**config.mk**
```make
export PLATFORM = ihp-sg13g2
export DESIGN_NAME = prio_arbiter_8_flat
export DESIGN_NICKNAME = d
export VERILOG_FILES = /design/src/rtl/prio_arbiter_8_if.sv /design/src/rtl/prio_arbiter_8.sv /design/src/flat_wrapper.sv
export SDC_FILE = /design/constraint.sdc
export NUM_CORES = 1
export LEC_CHECK = 0
export ABC_AREA = 1
export BUFFER_PORTS_ARGS = -buffer_cell sg13g2_buf_2
export CORE_MARGIN = 24
export CORE_UTILIZATION = 57
export DETAILED_ROUTE_END_ITERATION = 16
export PLACE_DENSITY = 0.78
export SLEW_MARGIN = 15
export SYNTH_ARGS = -nofsm -noshare
export SYNTH_HDL_FRONTEND = slang
export SYNTH_SLANG_ARGS = --single-unit
```
**constraint.sdc**
```tcl
create_clock -name clk -period 3.1 [get_ports clk]
set_clock_uncertainty 0.2 [all_clocks]
set_input_delay 0.31 -clock clk [delete_from_list [all_inputs] [get_ports clk]]
set_output_delay 0.31 -clock clk [all_outputs]
set_load 0.01 [all_outputs]
```
**src/rtl/prio_arbiter_8_if.sv**
```systemverilog
// rtl/prio_arbiter_8_if.sv - requester-bank / arbiter bundle for the 8-way arbiter
interface prio_arbiter_8_if;
    logic       mode;
    logic [7:0] req;
    logic [7:0] grant;
    logic [2:0] grant_id;
    logic       grant_valid;
    logic       timeout;

    // Requester side: drives requests and mode, observes the grant.
    modport master (
        output mode,
        output req,
        input  grant,
        input  grant_id,
        input  grant_valid,
        input  timeout
    );

    // Arbiter side.
    modport slave (
        input  mode,
        input  req,
        output grant,
        output grant_id,
        output grant_valid,
        output timeout
    );
endinterface

```
**src/rtl/prio_arbiter_8.sv**
```systemverilog
// rtl/prio_arbiter_8.sv - 8-requester fixed/round-robin arbiter with hold timeout and turnaround
module prio_arbiter_8 #(
    parameter int unsigned MAX_HOLD = 16
) (
    input  logic             clk,
    input  logic             rst_n,
    prio_arbiter_8_if.slave  bus
);

    typedef enum logic [1:0] {
        S_IDLE  = 2'd0,
        S_GRANT = 2'd1,
        S_TURN  = 2'd2
    } state_t;

    // A zero MAX_HOLD means the owner may hold the resource indefinitely.
    localparam bit         TIMEOUT_EN = (MAX_HOLD != 0);
    localparam logic [7:0] HOLD_LAST  = 8'(MAX_HOLD - 1);

    state_t     state_q;
    logic [7:0] grant_q;
    logic [2:0] grant_id_q;
    logic       grant_valid_q;
    logic       timeout_q;
    logic [2:0] last_id_q;
    logic [7:0] mask_q;
    logic [7:0] hold_cnt_q;

    logic [7:0] elig;
    logic [2:0] win_id;
    logic       win_found;
    logic [2:0] rr_start;
    logic [2:0] rr_idx;

    // A requester just preempted by timeout sits out exactly one decision.
    assign elig = bus.req & ~mask_q;

    // Winner selection: highest index in fixed mode, descending search
    // starting just below the previous winner in round-robin mode.
    always_comb begin
        win_id    = 3'd0;
        win_found = 1'b0;
        rr_start  = last_id_q - 3'd1;
        rr_idx    = 3'd0;
        if (!bus.mode) begin
            for (int i = 0; i < 8; i++) begin
                if (elig[i]) begin
                    win_id = i[2:0];
                end
            end
        end else begin
            for (int k = 0; k < 8; k++) begin
                rr_idx = rr_start - k[2:0];
                if (!win_found && elig[rr_idx]) begin
                    win_id    = rr_idx;
                    win_found = 1'b1;
                end
            end
        end
    end

    // Arbitration FSM; all outputs are registered here.
    always_ff @(posedge clk) begin
        if (!rst_n) begin
            state_q       <= S_IDLE;
            grant_q       <= 8'd0;
            grant_id_q    <= 3'd0;
            grant_valid_q <= 1'b0;
            timeout_q     <= 1'b0;
            last_id_q     <= 3'd0;
            mask_q        <= 8'd0;
            hold_cnt_q    <= 8'd0;
        end else begin
            timeout_q <= 1'b0;
            case (state_q)
                S_IDLE: begin
                    if (elig != 8'd0) begin
                        grant_q       <= 8'd1 << win_id;
                        grant_id_q    <= win_id;
                        grant_valid_q <= 1'b1;
                        hold_cnt_q    <= 8'd0;
                        mask_q        <= 8'd0;
                        last_id_q     <= win_id;
                        state_q       <= S_GRANT;
                    end else if (bus.req != 8'd0) begin
                        // Only the masked requester is asking: let it back in.
                        mask_q <= 8'd0;
                    end
                end
                S_GRANT: begin
                    if (hold_cnt_q != 8'hFF) begin
                        hold_cnt_q <= hold_cnt_q + 8'd1;
                    end
                    if (!bus.req[grant_id_q]) begin
                        // Voluntary release wins over a coincident timeout.
                        grant_q       <= 8'd0;
                        grant_id_q    <= 3'd0;
                        grant_valid_q <= 1'b0;
                        state_q       <= S_TURN;
                    end else if (TIMEOUT_EN && (hold_cnt_q == HOLD_LAST)) begin
                        grant_q       <= 8'd0;
                        grant_id_q    <= 3'd0;
                        grant_valid_q <= 1'b0;
                        timeout_q     <= 1'b1;
                        mask_q        <= 8'd1 << grant_id_q;
                        state_q       <= S_TURN;
                    end
                end
                S_TURN: begin
                    state_q <= S_IDLE;
                end
                default: begin
                    state_q <= S_IDLE;
                end
            endcase
        end
    end

    assign bus.grant       = grant_q;
    assign bus.grant_id    = grant_id_q;
    assign bus.grant_valid = grant_valid_q;
    assign bus.timeout     = timeout_q;

endmodule
```
**src/flat_wrapper.sv**
```systemverilog
// flat-port wrapper written by rule: the top's interface ports become plain ports
module prio_arbiter_8_flat 
#(
    parameter int unsigned MAX_HOLD = 16
)
  (clk, rst_n, bus_mode, bus_req, bus_grant, bus_grant_id, bus_grant_valid, bus_timeout);
  prio_arbiter_8_if bus_i ();
  input  logic clk;
  input  logic rst_n;
  input wire logic [$bits(bus_i.mode)-1:0] bus_mode;
  input wire logic [$bits(bus_i.req)-1:0] bus_req;
  output wire logic [$bits(bus_i.grant)-1:0] bus_grant;
  output wire logic [$bits(bus_i.grant_id)-1:0] bus_grant_id;
  output wire logic [$bits(bus_i.grant_valid)-1:0] bus_grant_valid;
  output wire logic [$bits(bus_i.timeout)-1:0] bus_timeout;
  assign bus_i.mode = bus_mode;
  assign bus_i.req = bus_req;
  assign bus_grant = bus_i.grant;
  assign bus_grant_id = bus_i.grant_id;
  assign bus_grant_valid = bus_i.grant_valid;
  assign bus_timeout = bus_i.timeout;
  prio_arbiter_8 #(.MAX_HOLD(MAX_HOLD)) u_core (.clk(clk), .rst_n(rst_n), .bus(bus_i));
endmodule
```
Word-level counts from Yosys, hierarchy flattened --
Cells that the tools add are included.
Word-level totals: register bits after elaboration 34, output and inout bits 13, logic and storage cells 136
Operators by class: add/subtract/negate cells 9, order comparisons 9, equality and inequality tests 9, shift-type cells 2, muxes and demuxes 73, bitwise logic cells 2, reductions and logical operators 24
Operator list (count):
- two-way mux 8 bit | 9
- two-way mux 3 bit | 16
- one-hot mux 8 bit (2 select lines) | 3
- less-than comparator 3 x 4 -> 1 bit (second input constant) | 9
- two-way mux 1 bit | 28
- binary-select mux 1 bit (select 3 bit) | 9
- nonzero test 8 bit | 2
- left shift 1 x 3 -> 8 bit (first input constant) | 2
- subtractor 3 bit (second input constant) | 4
- two-way mux 2 bit | 5
- AND reduction 3 bit | 3
- adder 8 x 1 -> 8 bit (second input constant) | 1
- AND 8 bit | 1
- == test 8 x 4 -> 1 bit (second input constant) | 1
- != test 2 x 1 -> 1 bit (second input constant) | 4
- != test 8 bit (second input constant) | 1
- NOT 8 bit | 1
- logical AND 1 bit | 7
- logical NOT 1 bit | 7
- one-hot mux 3 bit (2 select lines) | 1
- subtractor 3 x 1 -> 3 bit (second input constant) | 2
- subtractor 3 x 2 -> 3 bit (second input constant) | 2
- one-hot mux 2 bit (2 select lines) | 1
- AND reduction 2 bit | 2
- 7 further kinds | 7

Logic depth before layout (Yosys ltp) --
Gate-level depths: netlist of run 1.
word-level depth 37, depth in mapped cells 18, mapped depth without buffers 18

Worst setup path before layout of run 1 --
Ideal clock, no wire load.
path type reg2reg, from reg u_core.last_id_q[1], to reg u_core.grant_q[6], in the netlist u_core.bus.grant[6], setup time 126 ps, data arrival time 1582 ps, data required time 2774 ps, setup slack 1192 ps, cell stages (with the launch flop) 15, path buffers 1, clock period less this slack 1908 ps, path through dfrbpq_1 > buf_16 > xnor2_1 > nand3_1 > nand2_2 > nand2_2 > nand2_2 > o21ai_1 > nor3_2 > nand4_1 > nand2b_1 > nand2_2 > and3_2 > nand3_1 > a21oi_1
Between the ends: longest elaborated chain between the ends 36, elaborated cells between the ends (all ways) 64, classes of those cells 8 x add/sub; 1 x shift; 41 x mux; 14 x reduce/logical
Ends and longest elaborated chain:
- start: declaration | RTL line prio_arbiter_8.sv:25 | logic [2:0] last_id_q;
- start signal: assignment | RTL line prio_arbiter_8.sv:83 | last_id_q <= win_id;
- subtractor 3 x 1 -> 3 bit * | RTL line prio_arbiter_8.sv:43 | rr_start = last_id_q - 3'd1;
- branches (longest 30 deep; another with subtractor 3 x 1 -> 3 bit)
- two-way mux 3 bit * | RTL line prio_arbiter_8.sv:54 | if (!win_found && elig[rr_idx]) begin
- two-way mux 3 bit * | RTL line prio_arbiter_8.sv:45 | if (!bus.mode) begin
- left shift 1 x 3 -> 8 bit * | RTL line prio_arbiter_8.sv:78 | grant_q <= 8'd1 << win_id;
- two-way mux 8 bit * | RTL line prio_arbiter_8.sv:77 | if (elig != 8'd0) begin
- one-hot mux 8 bit (2 select lines) * | RTL line prio_arbiter_8.sv:75 | case (state_q)
- end signal: assignment | RTL line prio_arbiter_8.sv:78
- end: declaration | RTL line prio_arbiter_8.sv:21 | logic [7:0] grant_q;
Mark *: on every way between the ends. The select of a mux whose other input is x is not followed. A chain may end at the register's enable or synchronous reset.

Final worst setup path of run 1 --
from reg u_core.last_id_q[1], to reg u_core.grant_q[4], in the netlist u_core.bus.grant[4]
Same word-level chain as after synthesis.

==> results by group, run 1 <==
Route
  • Vias: roughly 2.4k
  • Detailed Route WL: 7940 um
  • Router iterations before antenna repair: 4
  • Metal4 WL: between 200 and 300 um
  • DR WL/cell: about 19 um
  • Routed vias/inst: ~5.7
  • Post-DRT Antenna Nets: 0
  • Metal3 WL: 3280 um
  • Drt drc: 0
  • Routed Metal2 length: between 4000 and 5000 um
  • Number of DRC markers in iteration 0: 188

Logic synthesis
  • Post-Syn Instances: approximately 360
  • Register area share after synthesis: between 30% and 40%
  • Synth area leaders: dfrbpq_1 38%, nand2_1 11%, nand3_1 10%, a21oi_1 7.7%, nor2_1 7.5%
  • Yosys warns: 1
  • Commonest cells in the netlist: 65 x nand2_1, 50 x nand3_1, 45 x nor2_1
  • Top cell type's share of synthesized area: between 30% and 40%
  • Mapped Avg Cell Area: roughly 12 sq um
  • Yosys reg bits: 34
  • Main synth FF type: dfrbpq_1
  • Largest area contributor in the netlist: dfrbpq_1
  • Cell variety after synth: 29
  • Netlist Area Pre-Place: about 4300 sq um
  • Count leader, synth: nand2_1

Timing
  • Post-layout minimum cycle time: around 2200 ps
  • Final setup vio count: 0
  • Pins Over Slew Limit: 0
  • Setup TNS Final: 0 ps
  • Worst Max-Slew Pin Slew: approximately 320 ps
  • Tcrit/Tclk final: between 70% and 80%
  • Setup ws final: 894 ps
  • Fin. Hold Viols: 0
  • Relative slew margins: around 87%
  • Max-fanout violation count: 0
  • RSZ-0062 raised after global routing: false
  • Fmax: approximately 450 MHz

Finish
  • Final Cell Area: slightly below 5000 sq um
  • Antenna diodes: 0
  • Area growth from synthesis to layout: 13.1%
  • Share of layout cells above drive strength 1: around 10%
  • Final Non-Filler Cells: 428
  • FILL cells: roughly 400
  • Nets: between 400 and 500

Pwr
  • PD cells: around 440 nW/um^2
  • VDD IR-drop max: between 3 and 4 mV
  • Cell leakage power: 160 nW
  • Power Total: between 2 and 2.5 mW

Placed design
  • Area post-placement: 4750 sq um
  • Routability-driven placement congestion ratio: about 0.45
  • Worst slack at placement: 755 ps
  • HPWL Detailed: roughly 6500 um
  • Post-placement cell count: roughly 410
  • Port Buf Inserts: 23

Clock network
  • TritonCTS buffer count: 9
  • CTS Hold Bufs: 0
  • TritonCTS clock tree: built
  • Worst-Skew Late Latency: around 220 ps
  • Root Buffer: buf_4
  • H-Tree Depth: 3
  • Clock sink count: 34
  • Worst-path clk slew: 40 ps
  • Clock buffer depth: 2
  • Post-CTS setup repair buffer count: 0
  • Post-CTS sizing: 0

Floorplan
  • Initial Utilization: 60.1%
  • Die area: 18300 sq um
  • Die Y: approximately 140 um
  • Row count: 22
  • Die width: between 100 and 150 um
  • IO Pins: 24
  • Core area: between 7000 and 8000 sq um
  • TAP cells: 0

Run
  • Max-Cap Viols: 0

Setup path
  • Worst setup SP type: register
  • Required @ worst endpoint: ~3000 ps
  • Max FO, Critical Path: 8
  • CP Class: register to register
  • Worst Path Arrival: roughly 2100 ps
  • Reg-to-Reg Start: u_core.last_id_q[1]
  • Setup crit end kind: register
  • Crit path from: u_core.last_id_q[1]

GRT
  • Number of antenna violations at the first check in global routing: 0
  • Vias in the first global route: about 2.4k
  • First-pass GRT wire length: approximately 13000 um
  • Congestion Overflow GR: 0
  • GRT Util Overall: 6.23%
  • Pin count of the biggest net entering global routing: 9

Hold path
  • Hold Crit Start: rst_n
  • Hold Path Class: input pin to register

Run status
  • Status: finished, final reports clean
stage by stage:
| step | hold slack [ps] | util [%] |
|---|---|---|
| 2_1_floorplan | 64.5 | - |
| 3_3_place_gp | 78.5 | 65.7 |
| 3_5_place_dp | 80.9 | 65.7 |
| 4_1_cts | 45.1 | 68.0 |
| 5_1_grt | 48.5 | 68.0 |
| 6_report | 57.3 | 68.0 |
cell usage in the layout, fill, tap and decap left out, drive strengths merged:
cell type and n:
tiehi 34, xnor2 3, a22oi 4, a21oi 38, nor3 21, dfrbpq 34
nand2b 4, o21ai 10, nand3 50, and2 4, and3 1, inv 50
nand2 71, buf 41, nor2b 10, nor2 45, nor4 2, a21o 2
a221oi 1, nand4 3
per-layer routing:
layer | vias to the layer above | share of wire, % | global-route usage [%]
Metal3 | 57 | 41 | 9.28
Metal1 | 1308 | - | -
Metal4 | 0 | 3.4 | 0
Metal2 | 1073 | 55 | 16.5
Metal5 | - | 0 | 0
worst max-delay path, cell delays in order (launching register included):
cell,delay (ps)
dfrbpq_1,190
buf_1,170
xnor2_1,220
o21ai_1,160
inv_1,70
nor2_1,50
nand2b_2,130
nor3_2,170
nand4_1,190
nand2b_1,140
nand2_2,40
and3_2,170
nand3_1,100
a21oi_1,80
cell families after synthesis:
logic type | count (synthesis) | synth area share, %
compound gates | 55 | 12.1
other cells | 1 | 0.167
xor+xnor | 3 | 1.00
simple gates | 211 | 40.4
flops | 34 | 38.3
buf+inv | 52 | 8.02
final timing paths:
check,end,slack (ps),cells after the start
worst max register to register,u_core.bus.grant[4],890,13
worst max-delay path,u_core.bus.grant[4],890,13
worst min register to register,u_core.hold_cnt_q[2],90,2
worst min-delay path,u_core.last_id_q[2],60,3
where the power goes:
part           internal [mW]  total, mW  switching, mW
logic                  0.370       1.10          0.727
clock network          0.112      0.215          0.103
registers              0.775      0.839         0.0645
total                   1.26       2.15          0.894
final cells by class:
cell class | instances | area [sq um] | share of cell area (%)
inverter | 44 | 241 | 4.91
clock inverter | 6 | 32.7 | 0.665
clock buffer | 9 | 131 | 2.66
tie | 34 | 247 | 5.02
multi-input combinational | 269 | 2320 | 47.3
sequential | 34 | 1670 | 33.9
timing repair buffer | 32 | 274 | 5.58
sequential cells by signal, summed over array words and instances (netlist names):
name / count
u_core.bus.grant_id: 3
u_core.hold_cnt_q: 8
u_core.state_q: 2
u_core.bus.grant_valid: 1
u_core.bus.timeout: 1
u_core.last_id_q: 3
u_core.mask_q: 8
u_core.bus.grant: 8
No activity file was read; power rests on OpenSTA's default activity.
==> run 2: changes to the inputs <==
- ABC_AREA: 1 -> 0
- clock period: 3.1 -> 2.15 ns (I/O delays scaled with it)
==> results by group, run 2 <==
GRT
  • Pin count of the biggest net entering global routing: 9
  • GRT Util Overall: 6.33%
  • First-pass GRT wire length: approximately 14000 um
  • Congestion Overflow GR: 0
  • Vias in the first global route: approximately 2.3k
  • Number of antenna violations at the first check in global routing: 0

Logic synthesis
  • Post-Syn Instances: approximately 300
  • Count leader, synth: dfrbpq_1
  • Largest area contributor in the netlist: dfrbpq_1
  • Netlist Area Pre-Place: between 4000 and 5000 sq um
  • Cell variety after synth: 35
  • Mapped Avg Cell Area: 15.5 sq um
  • Main synth FF type: dfrbpq_1
  • Yosys reg bits: 34
  • Register area share after synthesis: between 30% and 40%
  • Yosys warns: 1
  • Synth area leaders: dfrbpq_1 35%, mux4_1 11%, a21oi_1 5.6%, o21ai_1 5.2%, nand2_1 5.1%
  • Commonest cells in the netlist: 34 x dfrbpq_1, 33 x nand2_1, 29 x a21oi_1, 29 x nor2_1, 27 x o21ai_1
  • Top cell type's share of synthesized area: a little over a third

Route
  • DR WL/cell: ~23 um
  • Metal4 WL: 303 um
  • Uppermost layer routed: Metal4
  • Detailed Route WL: approximately 8900 um
  • Vias: between 2k and 2.5k
  • Routed Metal2 length: 5120 um
  • Routed vias/inst: a little over 6
  • Post-DRT Antenna Nets: 0
  • Number of DRC markers in iteration 0: around 200
  • Router iterations before antenna repair: 4
  • Metal3 WL: 3500 um
  • Drt drc: 0

Hold path
  • Hold Crit Start: rst_n
  • WHS Path Cells: 3
  • Hold Path Class: input pin to register
  • Hold Crit Endpoint: u_core.hold_cnt_q[6]

Pwr
  • VDD IR-drop max: between 3 and 4 mV
  • PD cells: ~470 nW/um^2
  • Cell leakage power: 183 nW

Setup path
  • Crit path from: u_core.last_id_q[0]
  • Crit path cell chain: buf_1 -> nor2_2 -> xnor2_1 -> buf_2 -> mux2_2 -> or3_1 -> o21ai_1 -> a221oi_1 -> a21oi_1 -> nand2_1 -> a21oi_1
  • Cell mode on critical path: a21oi_1
  • Max incr delay on CP: 210 ps
  • Setup crit end kind: register
  • Worst setup SP type: register
  • Worst path slowest cell: dfrbpq_2
  • R2R depth: 11
  • Reg-to-Reg End: u_core.bus.grant_id[2]
  • Max FO, Critical Path: 6
  • Reg-to-Reg Start: u_core.last_id_q[0]
  • CP Class: register to register
  • R2r setup slk: roughly 140 ps
  • Worst Path Arrival: approximately 1900 ps
  • Required @ worst endpoint: between 2000 and 2500 ps

Clock network
  • Clock buffer depth: 2
  • Clock sink count: 34
  • Worst-path clk slew: roughly 40 ps
  • Root Buffer: buf_4
  • H-Tree Depth: 3
  • TritonCTS clock tree: built
  • TritonCTS buffer count: 9
  • Worst-Skew Late Latency: between 200 and 250 ps

Floorplan
  • Core area: between 7000 and 8000 sq um
  • TAP cells: 0
  • Die Y: roughly 140 um
  • Row count: 23
  • IO Pins: 24
  • Initial Utilization: 59.6%
  • Die width: around 140 um
  • Die area: 19300 sq um

Finish
  • Commonest non-fill, non-tap cell in the layout: tiehi
  • Final Util: roughly 67%
  • Share of layout cells above drive strength 1: a little under an eighth
  • Antenna diodes: 0
  • Most frequent cells in the layout: 34 x tiehi, 33 x nand2_1, 33 x dfrbpq_1, 29 x a21oi_1, 28 x nor2_1
  • Nets: ~390
  • Area growth from synthesis to layout: 13.3%
  • Final Non-Filler Cells: between 300 and 400

Placed design
  • Routability-driven placement congestion ratio: 0.470
  • Worst slack at placement: around 84 ps
  • HPWL Detailed: around 7200 um
  • Post-placement cell count: about 370
  • Port Buf Inserts: 23

Run
  • Max-Cap Viols: 0

Timing
  • Fmax: between 400 and 500 MHz
  • Worst Max-Slew Pin Slew: 263 ps
  • Relative slew margins: about nine tenths
  • Setup ws final: around 140 ps
  • RSZ-0062 raised after global routing: false
  • Setup TNS Final: 0 ps
  • Post-layout minimum cycle time: 2010 ps
  • Pins Over Slew Limit: 0
  • Final setup vio count: 0
  • Max-fanout violation count: 0
  • Hold Worst Slack: just over 8 ps
  • Tcrit/Tclk final: 93.4%
  • Fin. Hold Viols: 0

Run status
  • Status: finished, final reports clean
-- run 2: cell count changes after synthesis, sizes merged, moves of 7 or more --
cell / change
nand2: -37
nor2: -16
mux2: +13
inv: -36
nor4: +8
mux4: +13
nor3: -14
nand4: +7
o21ai: +17
a21oi: -9
nand3: -43
nand2b: +15
-- run 2: how the worst max path moves through the flow --
stage	end	slack, ps	cells after the start
2_1_floorplan	u_core.bus.grant[5]	350	10
5_1_grt	u_core.bus.grant[7]	20	10
3_5_place_dp	u_core.bus.grant[1]	80	10
6_report	u_core.bus.grant_id[2]	140	11
3_3_place_gp	u_core.bus.grant[3]	80	10
4_1_cts	u_core.bus.grant[7]	100	10
-- run 2: where the power goes --
group	internal (mW)	switching, mW	total, mW
logic	0.540	0.601	1.14
clock network	0.162	0.153	0.315
registers	0.970	0.0663	1.04
-- run 2: final cells by class --
class,instances,area [sq um]
multi-input combinational,248,2800
fill,412,2560
sequential,34,1670
timing repair buffer,45,392
tie,34,247
clock buffer,9,131
inverter,8,58.1
clock inverter,6,32.7
-- run 2: routing by layer --
metal / track usage [%] / vias to the layer above
Metal5: 0 / -
Metal4: 0 / 0
Metal3: 8.79 / 64
Metal2: 17.6 / 1069
Metal1: - / 1261
-- run 2: kinds of logic after synthesis --
group	Yosys count	share of synthesized area, %
buf+inv	21	4.98
simple gates	142	26.3
flops	34	35.5
xor+xnor	8	2.47
compound gates	72	15.0
mux	26	15.6
other cells	1	0.155
-- run 2: timing repair --
| item | CTS | global route |
|---|---|---|
| setup buffers | 0 | 1 |
| setup endpoints to repair | 0 | 11 |
| resized for setup | 0 | 3 |
| hold buffers | 0 | 0 |
-- run 2: through the flow --
stage	power (mW)	area [sq um]
final	2.49	5320
after global routing	2.63	5320
after CTS	2.47	5310
after detailed placement	2.15	5140
after global placement	2.14	5140
after floorplan	1.94	4940
-- run 2: worst max-delay path: cells and delay by family (launching register included) --
kind	cells	cell delay, ps
AOI/OAI and AO/OA	4	500
xor gates and xnor gates	1	120
buffers and inverters	2	240
DFF	1	210
muxes	1	210
and+or+nand+nor	3	400
